## config.mk

```make
export PLATFORM = ihp-sg13g2
export DESIGN_NAME = seg_scan_driver_flat
export DESIGN_NICKNAME = d
export VERILOG_FILES = /design/src/rtl/seg_scan_driver_if.sv /design/src/rtl/seg_scan_driver.sv /design/src/flat_wrapper.sv
export SDC_FILE = /design/constraint.sdc
export NUM_CORES = 1
export LEC_CHECK = 0
export ABC_AREA = 1
export BUFFER_PORTS_ARGS = -buffer_cell sg13g2_buf_1
export CAP_MARGIN = 20
export CELL_PAD_IN_SITES_DETAIL_PLACEMENT = 0
export CELL_PAD_IN_SITES_GLOBAL_PLACEMENT = 2
export CORE_ASPECT_RATIO = 0.5
export CORE_MARGIN = 25
export CORE_UTILIZATION = 40
export CTS_CLUSTER_SIZE = 5
export DETAILED_ROUTE_END_ITERATION = 10
export PLACE_DENSITY = 0.95
export SYNTH_ARGS = -nofsm -noshare
export SYNTH_HDL_FRONTEND = slang
export SYNTH_SLANG_ARGS = --single-unit
```

## constraint.sdc

```tcl
create_clock -name clk -period 5.1 [get_ports clk]
set_clock_uncertainty 0.2 [all_clocks]
set_input_delay 0.51 -clock clk [delete_from_list [all_inputs] [get_ports clk]]
set_output_delay 0.51 -clock clk [all_outputs]
set_load 0.005 [all_outputs]
```

## src/rtl/seg_scan_driver_if.sv

```systemverilog
// rtl/seg_scan_driver_if.sv - signal bundle between the hex counter logic and the seven-segment scan driver
//
// Purpose: groups the digit-value inputs and the display-pin outputs of
// seg_scan_driver so both sides connect through one port.
//
// Signals:
//   digits    [31:0] hex digit values, digit i = digits[4i+3:4i]
//   dig_en    [7:0]  per-digit enable, 0 forces that anode off
//   dp_in     [7:0]  per-digit decimal point request, active-high
//   blank_lz         1 = suppress leading zeros
//   seg       [6:0]  {g,f,e,d,c,b,a}, active-low
//   dp               decimal point, active-low
//   an        [7:0]  anodes, active-low, an[i] drives digit i
//   div_clk          scan-rate square wave for the counter logic
//   scan_tick        one-clock pulse at each slot boundary
//
// Modports:
//   master - counter logic / board side: drives digit data, receives pins
//   slave  - the scan driver itself

interface seg_scan_driver_if;
  logic [31:0] digits;
  logic [7:0]  dig_en;
  logic [7:0]  dp_in;
  logic        blank_lz;
  logic [6:0]  seg;
  logic        dp;
  logic [7:0]  an;
  logic        div_clk;
  logic        scan_tick;

  modport master (
    output digits, dig_en, dp_in, blank_lz,
    input  seg, dp, an, div_clk, scan_tick
  );

  modport slave (
    input  digits, dig_en, dp_in, blank_lz,
    output seg, dp, an, div_clk, scan_tick
  );
endinterface

```

## src/rtl/seg_scan_driver.sv

```systemverilog
// rtl/seg_scan_driver.sv - time-multiplexed 8-digit common-anode seven-segment scan driver
//
// Purpose: divides clk into digit slots of TICK_DIV clocks, scans the digits
// in order 0..N_DIG-1, and drives active-low segment/anode pins from a
// snapshot that is refreshed once per frame. Each slot opens with BLANK_CYC
// clocks of all anodes off to stop ghosting between digits. Digits can be
// disabled individually, and leading zeros can be blanked.
//
// Ports:
//   clk  in   system clock
//   rst  in   asynchronous reset, active-low
//   bus  slave modport of seg_scan_driver_if
//        (digits, dig_en, dp_in, blank_lz in; seg, dp, an, div_clk, scan_tick out)
//
// Parameters:
//   TICK_DIV   system clocks per digit slot, minimum 4
//   N_DIG      digits scanned, 1..8
//   BLANK_CYC  blank clocks at the start of each slot, less than TICK_DIV

module seg_scan_driver #(
  parameter int TICK_DIV  = 100000,
  parameter int N_DIG     = 8,
  parameter int BLANK_CYC = 16
) (
  input  logic             clk,
  input  logic             rst,
  seg_scan_driver_if.slave bus
);

  localparam int            CW        = $clog2(TICK_DIV);
  localparam logic [CW-1:0] CNT_LAST  = CW'(TICK_DIV - 1);
  localparam logic [CW-1:0] CNT_BLANK = CW'(BLANK_CYC);
  localparam logic [2:0]    IDX_LAST  = 3'(N_DIG - 1);

  // ST_PRIME covers the first slot after reset: no snapshot has been taken
  // yet, so nothing is lit. The first tick takes the snapshot and starts the
  // scan at digit 0 instead of advancing the index.
  typedef enum logic {
    ST_PRIME,
    ST_SCAN
  } state_t;

  state_t        state_q,   state_d;
  logic [CW-1:0] cnt_q,     cnt_d;
  logic [2:0]    idx_q,     idx_d;

  logic [31:0]   snap_digits_q, snap_digits_d;
  logic [7:0]    snap_en_q,     snap_en_d;
  logic [7:0]    snap_dp_q,     snap_dp_d;
  logic          snap_blz_q,    snap_blz_d;

  logic          div_clk_q,   div_clk_d;
  logic          scan_tick_q, scan_tick_d;
  logic [7:0]    an_q,        an_d;
  logic [6:0]    seg_q,       seg_d;
  logic          dp_q,        dp_d;

  logic          tick;
  logic          take_snap;
  logic [7:0]    sup;
  logic          zero_run;
  logic [3:0]    nib;
  logic          show;

  function automatic logic [6:0] seg7(input logic [3:0] v);
    logic [6:0] s;
    case (v)
      4'h0:    s = 7'h40;
      4'h1:    s = 7'h79;
      4'h2:    s = 7'h24;
      4'h3:    s = 7'h30;
      4'h4:    s = 7'h19;
      4'h5:    s = 7'h12;
      4'h6:    s = 7'h02;
      4'h7:    s = 7'h78;
      4'h8:    s = 7'h00;
      4'h9:    s = 7'h10;
      4'hA:    s = 7'h08;
      4'hB:    s = 7'h03;
      4'hC:    s = 7'h46;
      4'hD:    s = 7'h21;
      4'hE:    s = 7'h06;
      default: s = 7'h0E;
    endcase
    return s;
  endfunction

  // Divider, index and snapshot next-state.
  always_comb begin
    tick      = (cnt_q == CNT_LAST);
    cnt_d     = tick ? '0 : cnt_q + CW'(1);
    state_d   = state_q;
    idx_d     = idx_q;
    take_snap = 1'b0;

    if (tick) begin
      if (state_q == ST_PRIME) begin
        state_d   = ST_SCAN;
        idx_d     = 3'd0;
        take_snap = 1'b1;
      end else if (idx_q == IDX_LAST) begin
        idx_d     = 3'd0;
        take_snap = 1'b1;
      end else begin
        idx_d     = idx_q + 3'd1;
      end
    end

    // The snapshot is captured on the same edge the index wraps, so inputs
    // present on that clock belong to the new frame.
    snap_digits_d = take_snap ? bus.digits   : snap_digits_q;
    snap_en_d     = take_snap ? bus.dig_en   : snap_en_q;
    snap_dp_d     = take_snap ? bus.dp_in    : snap_dp_q;
    snap_blz_d    = take_snap ? bus.blank_lz : snap_blz_q;

    // scan_tick is registered but must be high while the counter sits at
    // its last value, so it is derived from the next count.
    scan_tick_d = (cnt_d == CNT_LAST);
    div_clk_d   = tick ? ~div_clk_q : div_clk_q;
  end

  // Leading-zero suppression: walk down from the top digit while every digit
  // seen so far is zero. Digit 0 is always shown.
  always_comb begin
    sup      = '0;
    zero_run = snap_blz_d;
    for (int i = 7; i >= 0; i--) begin
      if (i < N_DIG) begin
        zero_run = zero_run & (snap_digits_d[4*i +: 4] == 4'h0);
        if (i != 0) begin
          sup[i] = zero_run;
        end
      end
    end
  end

  // Pin values for the next clock; decoding from the next-state snapshot and
  // index keeps snapshot-to-pin latency at one clock.
  always_comb begin
    nib  = snap_digits_d[{idx_d, 2'b00} +: 4];
    show = (state_d == ST_SCAN) && (cnt_d >= CNT_BLANK) &&
           snap_en_d[idx_d] && !sup[idx_d];

    an_d  = 8'hFF;
    seg_d = 7'h7F;
    dp_d  = 1'b1;
    if (show) begin
      an_d[idx_d] = 1'b0;
      seg_d       = seg7(nib);
      dp_d        = ~snap_dp_d[idx_d];
    end
  end

  always_ff @(posedge clk or negedge rst) begin
    if (!rst) begin
      state_q       <= ST_PRIME;
      cnt_q         <= '0;
      idx_q         <= 3'd0;
      snap_digits_q <= '0;
      snap_en_q     <= '0;
      snap_dp_q     <= '0;
      snap_blz_q    <= 1'b0;
      div_clk_q     <= 1'b0;
      scan_tick_q   <= 1'b0;
      an_q          <= 8'hFF;
      seg_q         <= 7'h7F;
      dp_q          <= 1'b1;
    end else begin
      state_q       <= state_d;
      cnt_q         <= cnt_d;
      idx_q         <= idx_d;
      snap_digits_q <= snap_digits_d;
      snap_en_q     <= snap_en_d;
      snap_dp_q     <= snap_dp_d;
      snap_blz_q    <= snap_blz_d;
      div_clk_q     <= div_clk_d;
      scan_tick_q   <= scan_tick_d;
      an_q          <= an_d;
      seg_q         <= seg_d;
      dp_q          <= dp_d;
    end
  end

  assign bus.seg       = seg_q;
  assign bus.dp        = dp_q;
  assign bus.an        = an_q;
  assign bus.div_clk   = div_clk_q;
  assign bus.scan_tick = scan_tick_q;

endmodule

```

## src/flat_wrapper.sv

```systemverilog
// flat-port wrapper written by rule: the top's interface ports become plain ports
module seg_scan_driver_flat 
#(
  parameter int TICK_DIV  = 100000,
  parameter int N_DIG     = 8,
  parameter int BLANK_CYC = 16
)
  (clk, rst, bus_digits, bus_dig_en, bus_dp_in, bus_blank_lz, bus_seg, bus_dp, bus_an, bus_div_clk, bus_scan_tick);
  seg_scan_driver_if bus_i ();
  input  logic clk;
  input  logic rst;
  input wire logic [$bits(bus_i.digits)-1:0] bus_digits;
  input wire logic [$bits(bus_i.dig_en)-1:0] bus_dig_en;
  input wire logic [$bits(bus_i.dp_in)-1:0] bus_dp_in;
  input wire logic [$bits(bus_i.blank_lz)-1:0] bus_blank_lz;
  output wire logic [$bits(bus_i.seg)-1:0] bus_seg;
  output wire logic [$bits(bus_i.dp)-1:0] bus_dp;
  output wire logic [$bits(bus_i.an)-1:0] bus_an;
  output wire logic [$bits(bus_i.div_clk)-1:0] bus_div_clk;
  output wire logic [$bits(bus_i.scan_tick)-1:0] bus_scan_tick;
  assign bus_i.digits = bus_digits;
  assign bus_i.dig_en = bus_dig_en;
  assign bus_i.dp_in = bus_dp_in;
  assign bus_i.blank_lz = bus_blank_lz;
  assign bus_seg = bus_i.seg;
  assign bus_dp = bus_i.dp;
  assign bus_an = bus_i.an;
  assign bus_div_clk = bus_i.div_clk;
  assign bus_scan_tick = bus_i.scan_tick;
  seg_scan_driver #(.TICK_DIV(TICK_DIV), .N_DIG(N_DIG), .BLANK_CYC(BLANK_CYC)) u_core (.clk(clk), .rst(rst), .bus(bus_i));
endmodule
```

==> results of run 1 <==
==> logic make-up after synthesis <==
family	synth area share, %
compound gates	5.92
xor+xnor	0.890
buf+inv	7.23
flops	52.9
mux	3.34
simple gates	29.8
==> report_power, final <==
part	switching, uW	internal [uW]
logic	17.8	11.8
clock network	216	474
registers	0.952	899
total	235	1380
==> worst max-delay path: stages, from the launching register on <==
cell	delay [ps]
dfrbpq_1	220
nand2_2	90
nor2_2	160
nand3_1	130
nor2_2	120
nand3_1	200
buf_1	210
buf_1	160
buf_1	140
nand2_1	60
o21ai_1	80
nor2b_1	100
a21oi_1	70
nand2_1	70
o21ai_1	110
nor2_2	70
nand2_2	90
buf_1	190
buf_1	210
nor2_2	60
==> Yosys cell counts (4+ instances only) <==
cell type,n,area share [%]
a21oi_1,20,2.2
nand3_1,22,2.4
inv_1,76,5.1
nor2_1,48,4.3
nor2b_1,24,2.7
buf_1,5,0.44
and2_1,4,0.44
o21ai_1,24,2.7
nand2_2,8,1.1
nor3_1,9,1.0
nor2_2,16,2.1
nand2_1,143,13
a22oi_1,5,0.67
buf_2,7,0.78
mux2_1,15,3.3
dfrbpq_1,88,53
nand4_1,12,1.6
==> layer usage <==
| metal | GRT usage [%] | wire (um) | vias up |
|---|---|---|---|
| Metal1 | - | - | 1991 |
| Metal2 | 14.9 | 9010 | 1611 |
| Metal4 | 0.106 | 296 | 0 |
| Metal3 | 9.15 | 6880 | 50 |
| Metal5 | 0 | 0 | - |
==> path summary, 6_finish.rpt <==
check	from	end	slack, ps	depth (start not counted)
worst max-delay path	u_core.cnt_q[1]	u_core.bus.an[6]	2240	19
worst min-delay path	u_core.bus.div_clk	u_core.bus.div_clk	80	1
worst max register to register	u_core.cnt_q[1]	u_core.bus.an[6]	2240	19
worst min register to register	u_core.bus.div_clk	u_core.bus.div_clk	80	1
max in group asynchronous	rst	u_core.snap_digits_q[16]	3490	5
min in group asynchronous	rst	u_core.bus.an[5]	520	2
==> sequential cells by signal, summed over array words and instances, names as in the netlist <==
signal                cells
u_core.snap_dp_q          8
u_core.idx_q              3
u_core.bus.dp             1
u_core.bus.an             8
u_core.snap_blz_q         1
u_core.bus.div_clk        1
u_core.state_q            1
u_core.snap_en_q          8
u_core.bus.seg            7
u_core.cnt_q             17
u_core.bus.scan_tick      1
u_core.snap_digits_q     32
==> cell type report <==
cell class                 count  area share [%]
sequential                    88            45.5
multi-input combinational    367            34.3
clock buffer                  17            7.90
timing repair buffer          98            7.50
inverter                      76            4.36
clock inverter                 8           0.459
==> per-stage QoR <==
step / instances / hold slack, ps / instance area (sq um) / total power (uW)
after floorplan: 547 / 67.9 / 8160 / 916
after CTS: 654 / 80.9 / 9480 / 1630
final: 654 / 78.9 / 9480 / 1620
after global placement: 629 / 71.0 / 8690 / 938
after detailed placement: 629 / 73.0 / 8690 / 938
after global routing: 654 / 95.8 / 9480 / 1670
==> flow_summary.yaml, run 1 <==
worst_setup_path:
  cp.arrival_ps: 2830
  critPathCaptureType: "register"
  crit_type: "reg -> reg"
  cp-start-kind: "register"
  required_ps: 5080
  path_max_fanout: 8
place:
  io_buffer_count: 68
  dp_slack_ps: 2260
  place_hpwl_um: 13000
  gp_congestion: 0.461
final_layout:
  antenna_cells: 0
  fillCellCount: 1179
  layout_commonest_cell: "nand2_1"
  syn2layout_area_growth_pct: 16.3
  seqCellArea_sq_mm: 0.00431
  multiInputGateArea_sq_mm: 0.00326
  layout_common_cells: "nand2_1 (143), buf_1 (98), dfrbpq_1 (88)"
  drive_gt1_share_pct: 7.03
  fin_util_pct: 48.0
  layout.nets: 699
detailed_routing:
  ant_nets: 0
  drtIter0Drc: 176
  viasPerCell: 5.58
  drt-wirelength-per-cell_um: 24.8
  drtPass1Iterations: 4
  vias: 3652
  wl_um: 16200
  route.detailed.drc: 0
cts:
  cts_tree: "done"
  ctsRootBufferMaster: "buf_8"
  cts_resized: 0
  cts_hold_buf: 0
  max-clock-path-buffers: 2
  cts_setup_buffers: 0
  cts_buffers: 17
  clk_pin_slew_worst_paths_ps: 30
  cts_max_level: 4
  clk_latency_ps: 300
  cts_sinks: 88
floorplanning:
  initial_utilization_pct: 41.3
  nWellTaps: 0
  fp-row-count: 26
  die_w_um: 252
  die-area_sq_mm: 0.0380
  io_pins: 69
  die_h_um: 151
  coreArea_sq_mm: 0.0198
timing:
  slew_viol_final: 0
  finalCriticalPeriod_ps: 2860
  setup_ws_ps: 2240
  max_freq_mhz: 350
  hold_viol_final: 0
  fin_tns_setup_ps: 0
  drv_fanout: 1
  setup_viol: 0
  post-route-period-util_pct: 56.0
  rsz0062_at_grt: "false"
  relSlewSlack_pct: 84.7
  tightest_slew_ps: 385
logic_synthesis:
  yosys_warnings: 1
  synth-main-ff-cell: "dfrbpq_1"
  synthDistinctLibCells: 27
  synthCells: 547
  syn_area_per_cell_sq_um: 14.9
  synth_area_sq_mm: 0.00816
  ys_seq_area_share_pct: 52.9
  ys_ff_latch: 88
  synth_nets: 598
pwr:
  ir_drop_mv: 4.68
  cellPowerDensity_mw_per_mm2: 171
  leakagePower_uw: 0.694
global_route:
  grt_overflow_total: 0
  grt_pass1_vias: 3763
  grt_usage_pct: 5.87
  grt_max_degree: 17
  grt_pass1_wl_um: 25100
  antenna_found_initial: 0
run:
  cap_violations: 0
outcome:
  status: "finished with violations"
  violations: "max-fanout violations"
hold_path:
  hp-class: "reg -> reg"
Power figures use the tool's default switching activity.
==> run 2, diff against run 1 <==
--- a/config.mk
+++ b/config.mk
@@ -12,10 +12,10 @@
 export CELL_PAD_IN_SITES_GLOBAL_PLACEMENT = 2
 export CORE_ASPECT_RATIO = 0.5
 export CORE_MARGIN = 25
-export CORE_UTILIZATION = 40
+export CORE_UTILIZATION = 37
 export CTS_CLUSTER_SIZE = 5
 export DETAILED_ROUTE_END_ITERATION = 10
-export PLACE_DENSITY = 0.95
+export PLACE_DENSITY = 0.91
 export SYNTH_ARGS = -nofsm -noshare
 export SYNTH_HDL_FRONTEND = slang
 export SYNTH_SLANG_ARGS = --single-unit
==> constraint.sdc (replaced) <==
create_clock -name clk -period 2.86 [get_ports clk]
set_clock_uncertainty 0.2 [all_clocks]
set_input_delay 0.286 -clock clk [delete_from_list [all_inputs] [get_ports clk]]
set_output_delay 0.286 -clock clk [all_outputs]
set_load 0.005 [all_outputs]
==> run 2 against run 1 <==
The run still ends with max-fanout violations unresolved. Wire length is 3.2% higher. Count of clock-buffer cells in the layout did not move. Worst hold slack lost 63 ps. Non-clock buffer count up 25. Clock power up 79%. Flip-flop and latch count stayed put. Power up 80%. Worst setup slack worse by 1900 ps. Via count grew 1.7%.
==> flow_summary.yaml, run 2 (synthesis results as in run 1) <==
worst_setup_path:
  crit_end: "u_core.bus.seg[0]"
  r2r-start: "u_core.cnt_q[1]"
  r2r_slack_ps: 300
  cp.arrival_ps: 2510
  worst_r2r_path_depth: 17
  required_ps: 2820
  reg2reg_to: "u_core.bus.seg[0]"
  path_max_fanout: 8
  crit_start: "u_core.cnt_q[1]"
  crit_type: "reg -> reg"
  cp-start-kind: "register"
  critPathCaptureType: "register"
timing:
  slew_viol_final: 0
  hold_viol_final: 0
  drv_fanout: 1
  relSlewSlack_pct: 81.5
  setup_viol: 0
  rsz0062_at_grt: "false"
  finalCriticalPeriod_ps: 2560
  fin_tns_setup_ps: 0
  tightest_slew_ps: 464
  max_freq_mhz: 391
  post-route-period-util_pct: 89.4
final_layout:
  drive_gt1_share_pct: 7.36
  layout_common_cells: "nand2_1 (142), buf_1 (100), dfrbpq_1 (88)"
  fin_util_pct: 46.2
  layout.nets: 724
  antenna_cells: 0
  fillCellCount: 1288
  largestRegisters: "u_core.snap_digits_q: 32 flops, u_core.cnt_q: 17 flops"
  largest_register_ffs: 32
  syn2layout_area_growth_pct: 21.0
  layout_commonest_cell: "nand2_1"
  regMostFlops: "u_core.snap_digits_q"
place:
  place_hpwl_um: 13400
  gp_congestion: 0.456
  io_buffer_count: 68
cts:
  clk_latency_ps: 300
  cts_buffers: 17
  max-clock-path-buffers: 2
  cts_tree: "done"
  cts_setup_buffers: 0
  clk_pin_slew_worst_paths_ps: 30
  cts_max_level: 4
  cts_sinks: 88
  ctsRootBufferMaster: "buf_8"
pwr:
  leakagePower_uw: 0.775
  ir_drop_mv: 6.20
  pwr-share-clk_pct: 42.5
  p_sw_uw: 433
  p_comb_share_pct: 2.5
  cellPowerDensity_mw_per_mm2: 296
  swShare_pct: 14.8
  seqPwrFrac_pct: 55.0
  power.internal_uw: 2480
outcome:
  violations: "max-fanout violations"
  status: "finished with violations"
detailed_routing:
  vias: 3714
  route.detailed.drc: 0
  drtPass1Iterations: 4
  drtIter0Drc: 212
  viasPerCell: 5.47
  wl_um: 16700
  drt-wirelength-per-cell_um: 24.6
  ant_nets: 0
floorplanning:
  coreArea_sq_mm: 0.0214
  die_w_um: 260
  nWellTaps: 0
  io_pins: 69
  initial_utilization_pct: 38.2
  die-area_sq_mm: 0.0403
  die_h_um: 155
  fp-row-count: 27
hold_path:
  hp-class: "in -> reg"
global_route:
  grt_pass1_wl_um: 26500
  grt_max_degree: 17
  grt_overflow_total: 0
  grt_pass1_vias: 3949
  antenna_found_initial: 0
  grt_usage_pct: 5.73
run:
  cap_violations: 0
-- run 2: cell type report --
type / instances / area, sq um / area share, %
inverters: 76 / 414 / 4.19
repair buffers: 123 / 1090 / 11.0
multi-input cells: 367 / 3260 / 33.1
clock inverters: 8 / 43.5 / 0.441
flip-flops and latches: 88 / 4310 / 43.7
clock buffers: 17 / 749 / 7.59
-- run 2: timing repair --
| item | CTS | global route |
|---|---|---|
| setup endpoints to repair | 0 | 12 |
| hold endpoints to repair | 21 | 0 |
| hold buffers | 21 | 0 |
| gates resized for setup | 0 | 4 |
-- run 2: how the worst min path moves through the flow --
stage,start,endpoint,slack (ps),cells after the start
after CTS,bus_blank_lz,u_core.snap_blz_q,0.2,2
after global placement,u_core.bus.div_clk,u_core.bus.div_clk,70,1
after global routing,bus_digits[14],u_core.snap_digits_q[14],10,3
after detailed placement,u_core.bus.div_clk,u_core.bus.div_clk,70,1
after floorplan,u_core.bus.div_clk,u_core.bus.div_clk,70,1
final,bus_digits[14],u_core.snap_digits_q[14],20,3
-- run 2: metrics by stage --
| stage | instance area, sq um | instances | hold slack (ps) | power (uW) | setup WS [ps] |
|---|---|---|---|---|---|
| finish | 9870 | 679 | 15.9 | 2920 | 304 |
| global route | 9870 | 679 | 11.0 | 3000 | 2.00 |
| CTS | 9860 | 679 | 0.157 | 2940 | 187 |
| detailed placement | 8720 | 633 | 69.7 | 1670 | 231 |
| global placement | 8720 | 633 | 70.0 | 1670 | 282 |
| floorplan | 8160 | 547 | 67.9 | 1630 | 799 |
-- run 2: power groups by stage --
stage,Combinational (uW),Clock (uW),Sequential [uW]
2_1_floorplan,14.0,0,1620
3_3_place_gp,54.7,0,1620
3_5_place_dp,55.0,0,1620
4_1_cts,72.9,1260,1600
5_1_grt,79.1,1310,1600
6_report,71.7,1240,1610
-- run 2: critical path, cell delays in order, from the launching register on --
cell	delay (ps)
dfrbpq_1	210
nand2_2	90
nor2_2	160
nand3_1	130
nor2_2	120
nand3_1	130
buf_1	150
buf_1	160
buf_1	170
o21ai_1	130
nor2b_1	120
a21oi_1	40
nand2_1	60
o21ai_1	70
nor2_2	100
nand2_2	90
buf_1	160
nor3_1	100
-- run 2: metal layers --
| metal | track usage, % | vias up | wire, um |
|---|---|---|---|
| Metal5 | 0 | - | 0 |
| Metal4 | 0 | 0 | 181 |
| Metal3 | 9.09 | 40 | 7170 |
| Metal2 | 14.5 | 1625 | 9360 |
| Metal1 | - | 2049 | - |
==> run 3, diff against run 2 <==
--- a/config.mk
+++ b/config.mk
@@ -5,14 +5,14 @@
 export SDC_FILE = /design/constraint.sdc
 export NUM_CORES = 1
 export LEC_CHECK = 0
-export ABC_AREA = 1
+export ABC_AREA = 0
 export BUFFER_PORTS_ARGS = -buffer_cell sg13g2_buf_1
 export CAP_MARGIN = 20
 export CELL_PAD_IN_SITES_DETAIL_PLACEMENT = 0
 export CELL_PAD_IN_SITES_GLOBAL_PLACEMENT = 2
 export CORE_ASPECT_RATIO = 0.5
 export CORE_MARGIN = 25
-export CORE_UTILIZATION = 37
+export CORE_UTILIZATION = 40
 export CTS_CLUSTER_SIZE = 5
 export DETAILED_ROUTE_END_ITERATION = 10
 export PLACE_DENSITY = 0.91
==> run 3 against run 2 <==
The flow still finishes with violations (max-fanout violations). Critical path depth fell by 3. First-iteration DRC count fell by 20%. Final cell count fell by 20%. Worst setup slack got worse by 35 ps. Register-to-register slack got worse by 40 ps. Fmax fell by 1.4%. Synthesized cell count fell by 24%. Flip-flop and latch count did not move. Count of clock-buffer cells in the layout did not move. Final area fell by 2.2%. Wire length fell by 1.1%. Die area fell by 5.2%.
==> flow_summary.yaml, run 3 <==
logic_synthesis:
  synth.most_common_cell: "dfrbpq_1"
  synthDistinctLibCells: 37
  synth-main-ff-cell: "dfrbpq_1"
  yosys_warnings: 1
  synthTopCellsByCount: "dfrbpq_1 (88), mux2_1 (57), inv_1 (30)"
  synth_top_area_share_pct: 52.6
  syn_area_per_cell_sq_um: 19.7
  ys_ff_latch: 88
  synth_nets: 468
  ys_seq_area_share_pct: 52.6
  synthCells: 417
  synth_top_area_cell: "dfrbpq_1"
  synthTopCellsByArea: "dfrbpq_1 (53%), mux2_1 (13%), buf_8 (2.6%)"
  synth_area_sq_mm: 0.00820
pwr:
  pwr-share-clk_pct: 40.9
  cellPowerDensity_mw_per_mm2: 313
  p_comb_share_pct: 3.6
  leakagePower_uw: 0.700
  p_sw_uw: 450
  total_power_uw: 3020
  ir_drop_mv: 7.41
  power.internal_uw: 2570
  swShare_pct: 14.9
  seqPwrFrac_pct: 55.6
timing:
  finalCriticalPeriod_ps: 2590
  holdWs_ps: 9.05
  relSlewSlack_pct: 81.2
  rsz0062_at_grt: "false"
  fin_tns_setup_ps: 0
  hold_viol_final: 0
  max_freq_mhz: 386
  drv_fanout: 1
  setup_viol: 0
  post-route-period-util_pct: 90.6
  slew_viol_final: 0
  tightest_slew_ps: 472
cts:
  cts_sinks: 88
  clk_latency_ps: 300
  cts_tree: "done"
  cts_buffers: 17
  clk_pin_slew_worst_paths_ps: 30
  cts_max_level: 4
  ctsRootBufferMaster: "buf_8"
  max-clock-path-buffers: 2
global_route:
  grt_max_degree: 17
  grt_pass1_vias: 3708
  grt_overflow_total: 0
  antenna_found_initial: 0
  grt_pass1_wl_um: 25900
  grt_usage_pct: 5.88
final_layout:
  layout.nets: 589
  largestRegisters: "u_core.snap_digits_q: 32 flops, u_core.cnt_q: 17 flops"
  layout_common_cells: "buf_1 (111), dfrbpq_1 (88), mux2_1 (57)"
  fillCellCount: 1107
  regMostFlops: "u_core.snap_digits_q"
  antenna_cells: 0
  layout_commonest_cell: "buf_1"
  drive_gt1_share_pct: 6.25
  syn2layout_area_growth_pct: 17.6
  largest_register_ffs: 32
  layout.cells.non_filler: 544
worst_setup_path:
  r2r-start: "u_core.cnt_q[12]"
  path_max_fanout: 8
  critPathCaptureType: "register"
  worst_path_largest_cell_delay_ps: 300
  cp-start-kind: "register"
  worst_r2r_path_depth: 14
  slowest_stage: "and4_1"
  cp.arrival_ps: 2530
  crit_type: "reg -> reg"
  required_ps: 2800
  path_cells: "or3_1 -> nor4_2 -> buf_1 -> nand3_1 -> buf_2 -> buf_1 -> buf_1 -> mux2_1 -> a22oi_1 -> and4_1 -> buf_1 -> nand2_2 -> xnor2_1 -> a221oi_1"
  r2r_slack_ps: 270
  crit_top_cell: "buf_1"
  reg2reg_to: "u_core.bus.seg[1]"
floorplanning:
  die_w_um: 252
  fp-row-count: 26
  die_h_um: 151
  initial_utilization_pct: 41.4
  nWellTaps: 0
  die-area_sq_mm: 0.0382
  coreArea_sq_mm: 0.0198
  io_pins: 69
outcome:
  status: "finished with violations"
  violations: "max-fanout violations"
place:
  gp_congestion: 0.468
  io_buffer_count: 68
  dp_cells: 499
  place_hpwl_um: 12900
hold_path:
  hold_path_depth: 2
  hold_start: "bus_digits[2]"
  worstHoldEndpoint: "u_core.snap_digits_q[2]"
  hp-class: "in -> reg"
detailed_routing:
  drt-wirelength-per-cell_um: 30.4
  wl_um: 16500
  viasPerCell: 6.29
  drtPass1Iterations: 4
  drtIter0Drc: 170
  route.detailed.drc: 0
  vias: 3424
  ant_nets: 0
run:
  cap_violations: 0
## run 3: cell count changes after synthesis, moves of 8 or more
cell / change
nand2_1: -119
inv_1: -46
mux2_1: +42
nor2_1: -23
nor2b_1: -18
a21oi_1: -16
nor4_1: +15
nor2_2: -14
a221oi_1: +12
o21ai_1: -11
xnor2_1: +10
and2_1: +9
nand3_1: -8
## run 3: power by group through the flow
stage	clock network (uW)	logic, uW	registers, uW
after floorplan	0	46.3	1690
after global placement	0	91.7	1690
after detailed placement	0	91.7	1690
after CTS	1250	104	1680
after global routing	1310	119	1680
final	1230	107	1680
## run 3: how the worst max path moves through the flow
stage,start,end,slack (ps)
after floorplan,u_core.cnt_q[12],u_core.bus.seg[3],720
after global placement,u_core.cnt_q[0],u_core.bus.seg[1],290
after detailed placement,u_core.cnt_q[12],u_core.bus.seg[2],270
after CTS,u_core.cnt_q[12],u_core.bus.seg[2],240
after global routing,u_core.cnt_q[12],u_core.bus.seg[1],30
final,u_core.cnt_q[12],u_core.bus.seg[1],270
## run 3: worst max-delay path: cells and delay by family, from the launching register on
family | cells | cell delay, ps
AND/OR/NAND/NOR | 5 | 810
flip-flops | 1 | 210
AO/OA/AOI/OAI | 2 | 260
XOR/XNOR | 1 | 100
buffers and inverters | 5 | 700
multiplexers | 1 | 160
## run 3: final cells by class
cell class                      instances  area [sq um]  area share [%]
Sequential cell                        88          4310            44.7
Multi-Input combinational cell        263          3190            33.1
Inverter                               31           171            1.77
Clock buffer                           17           749            7.77
Clock inverter                          8          43.5           0.451
Timing Repair Buffer                  137          1180            12.2
## run 3: repair_timing
item / in CTS / in global routing
setup buffers: 0 / 2
gates resized for setup: 0 / 1
setup endpoints to repair: 0 / 2
hold buffers: 13 / 5
endpoints found under the hold margin: 13 / 5
## run 3: metal layers
metal	GRT usage (%)	vias to the layer above	share of wire, %	wire length (um)
Metal1	-	1770	-	-
Metal2	15.1	1598	57	9480
Metal3	9.07	52	41	6850
Metal4	0	4	1.1	176
Metal5	0	-	0.13	22
## run 3: per-stage QoR
stage                     util [%]  cell area (sq um)  setup slack, ps
after floorplan                  -               8200              720
final                         48.7               9650              269
after global routing          48.7               9650             27.1
after detailed placement      43.1               8530              267
after CTS                     48.1               9540              237
after global placement        43.1               8530              290
## run 3: logic make-up after synthesis
family	count (synthesis)	synth area share, %
and+or+nand+nor	141	16.2
DFF	88	52.6
buffers and inverters	66	8.50
muxes	59	13.3
AOI/OAI and AO/OA	45	6.24
xor gates and xnor gates	18	3.19
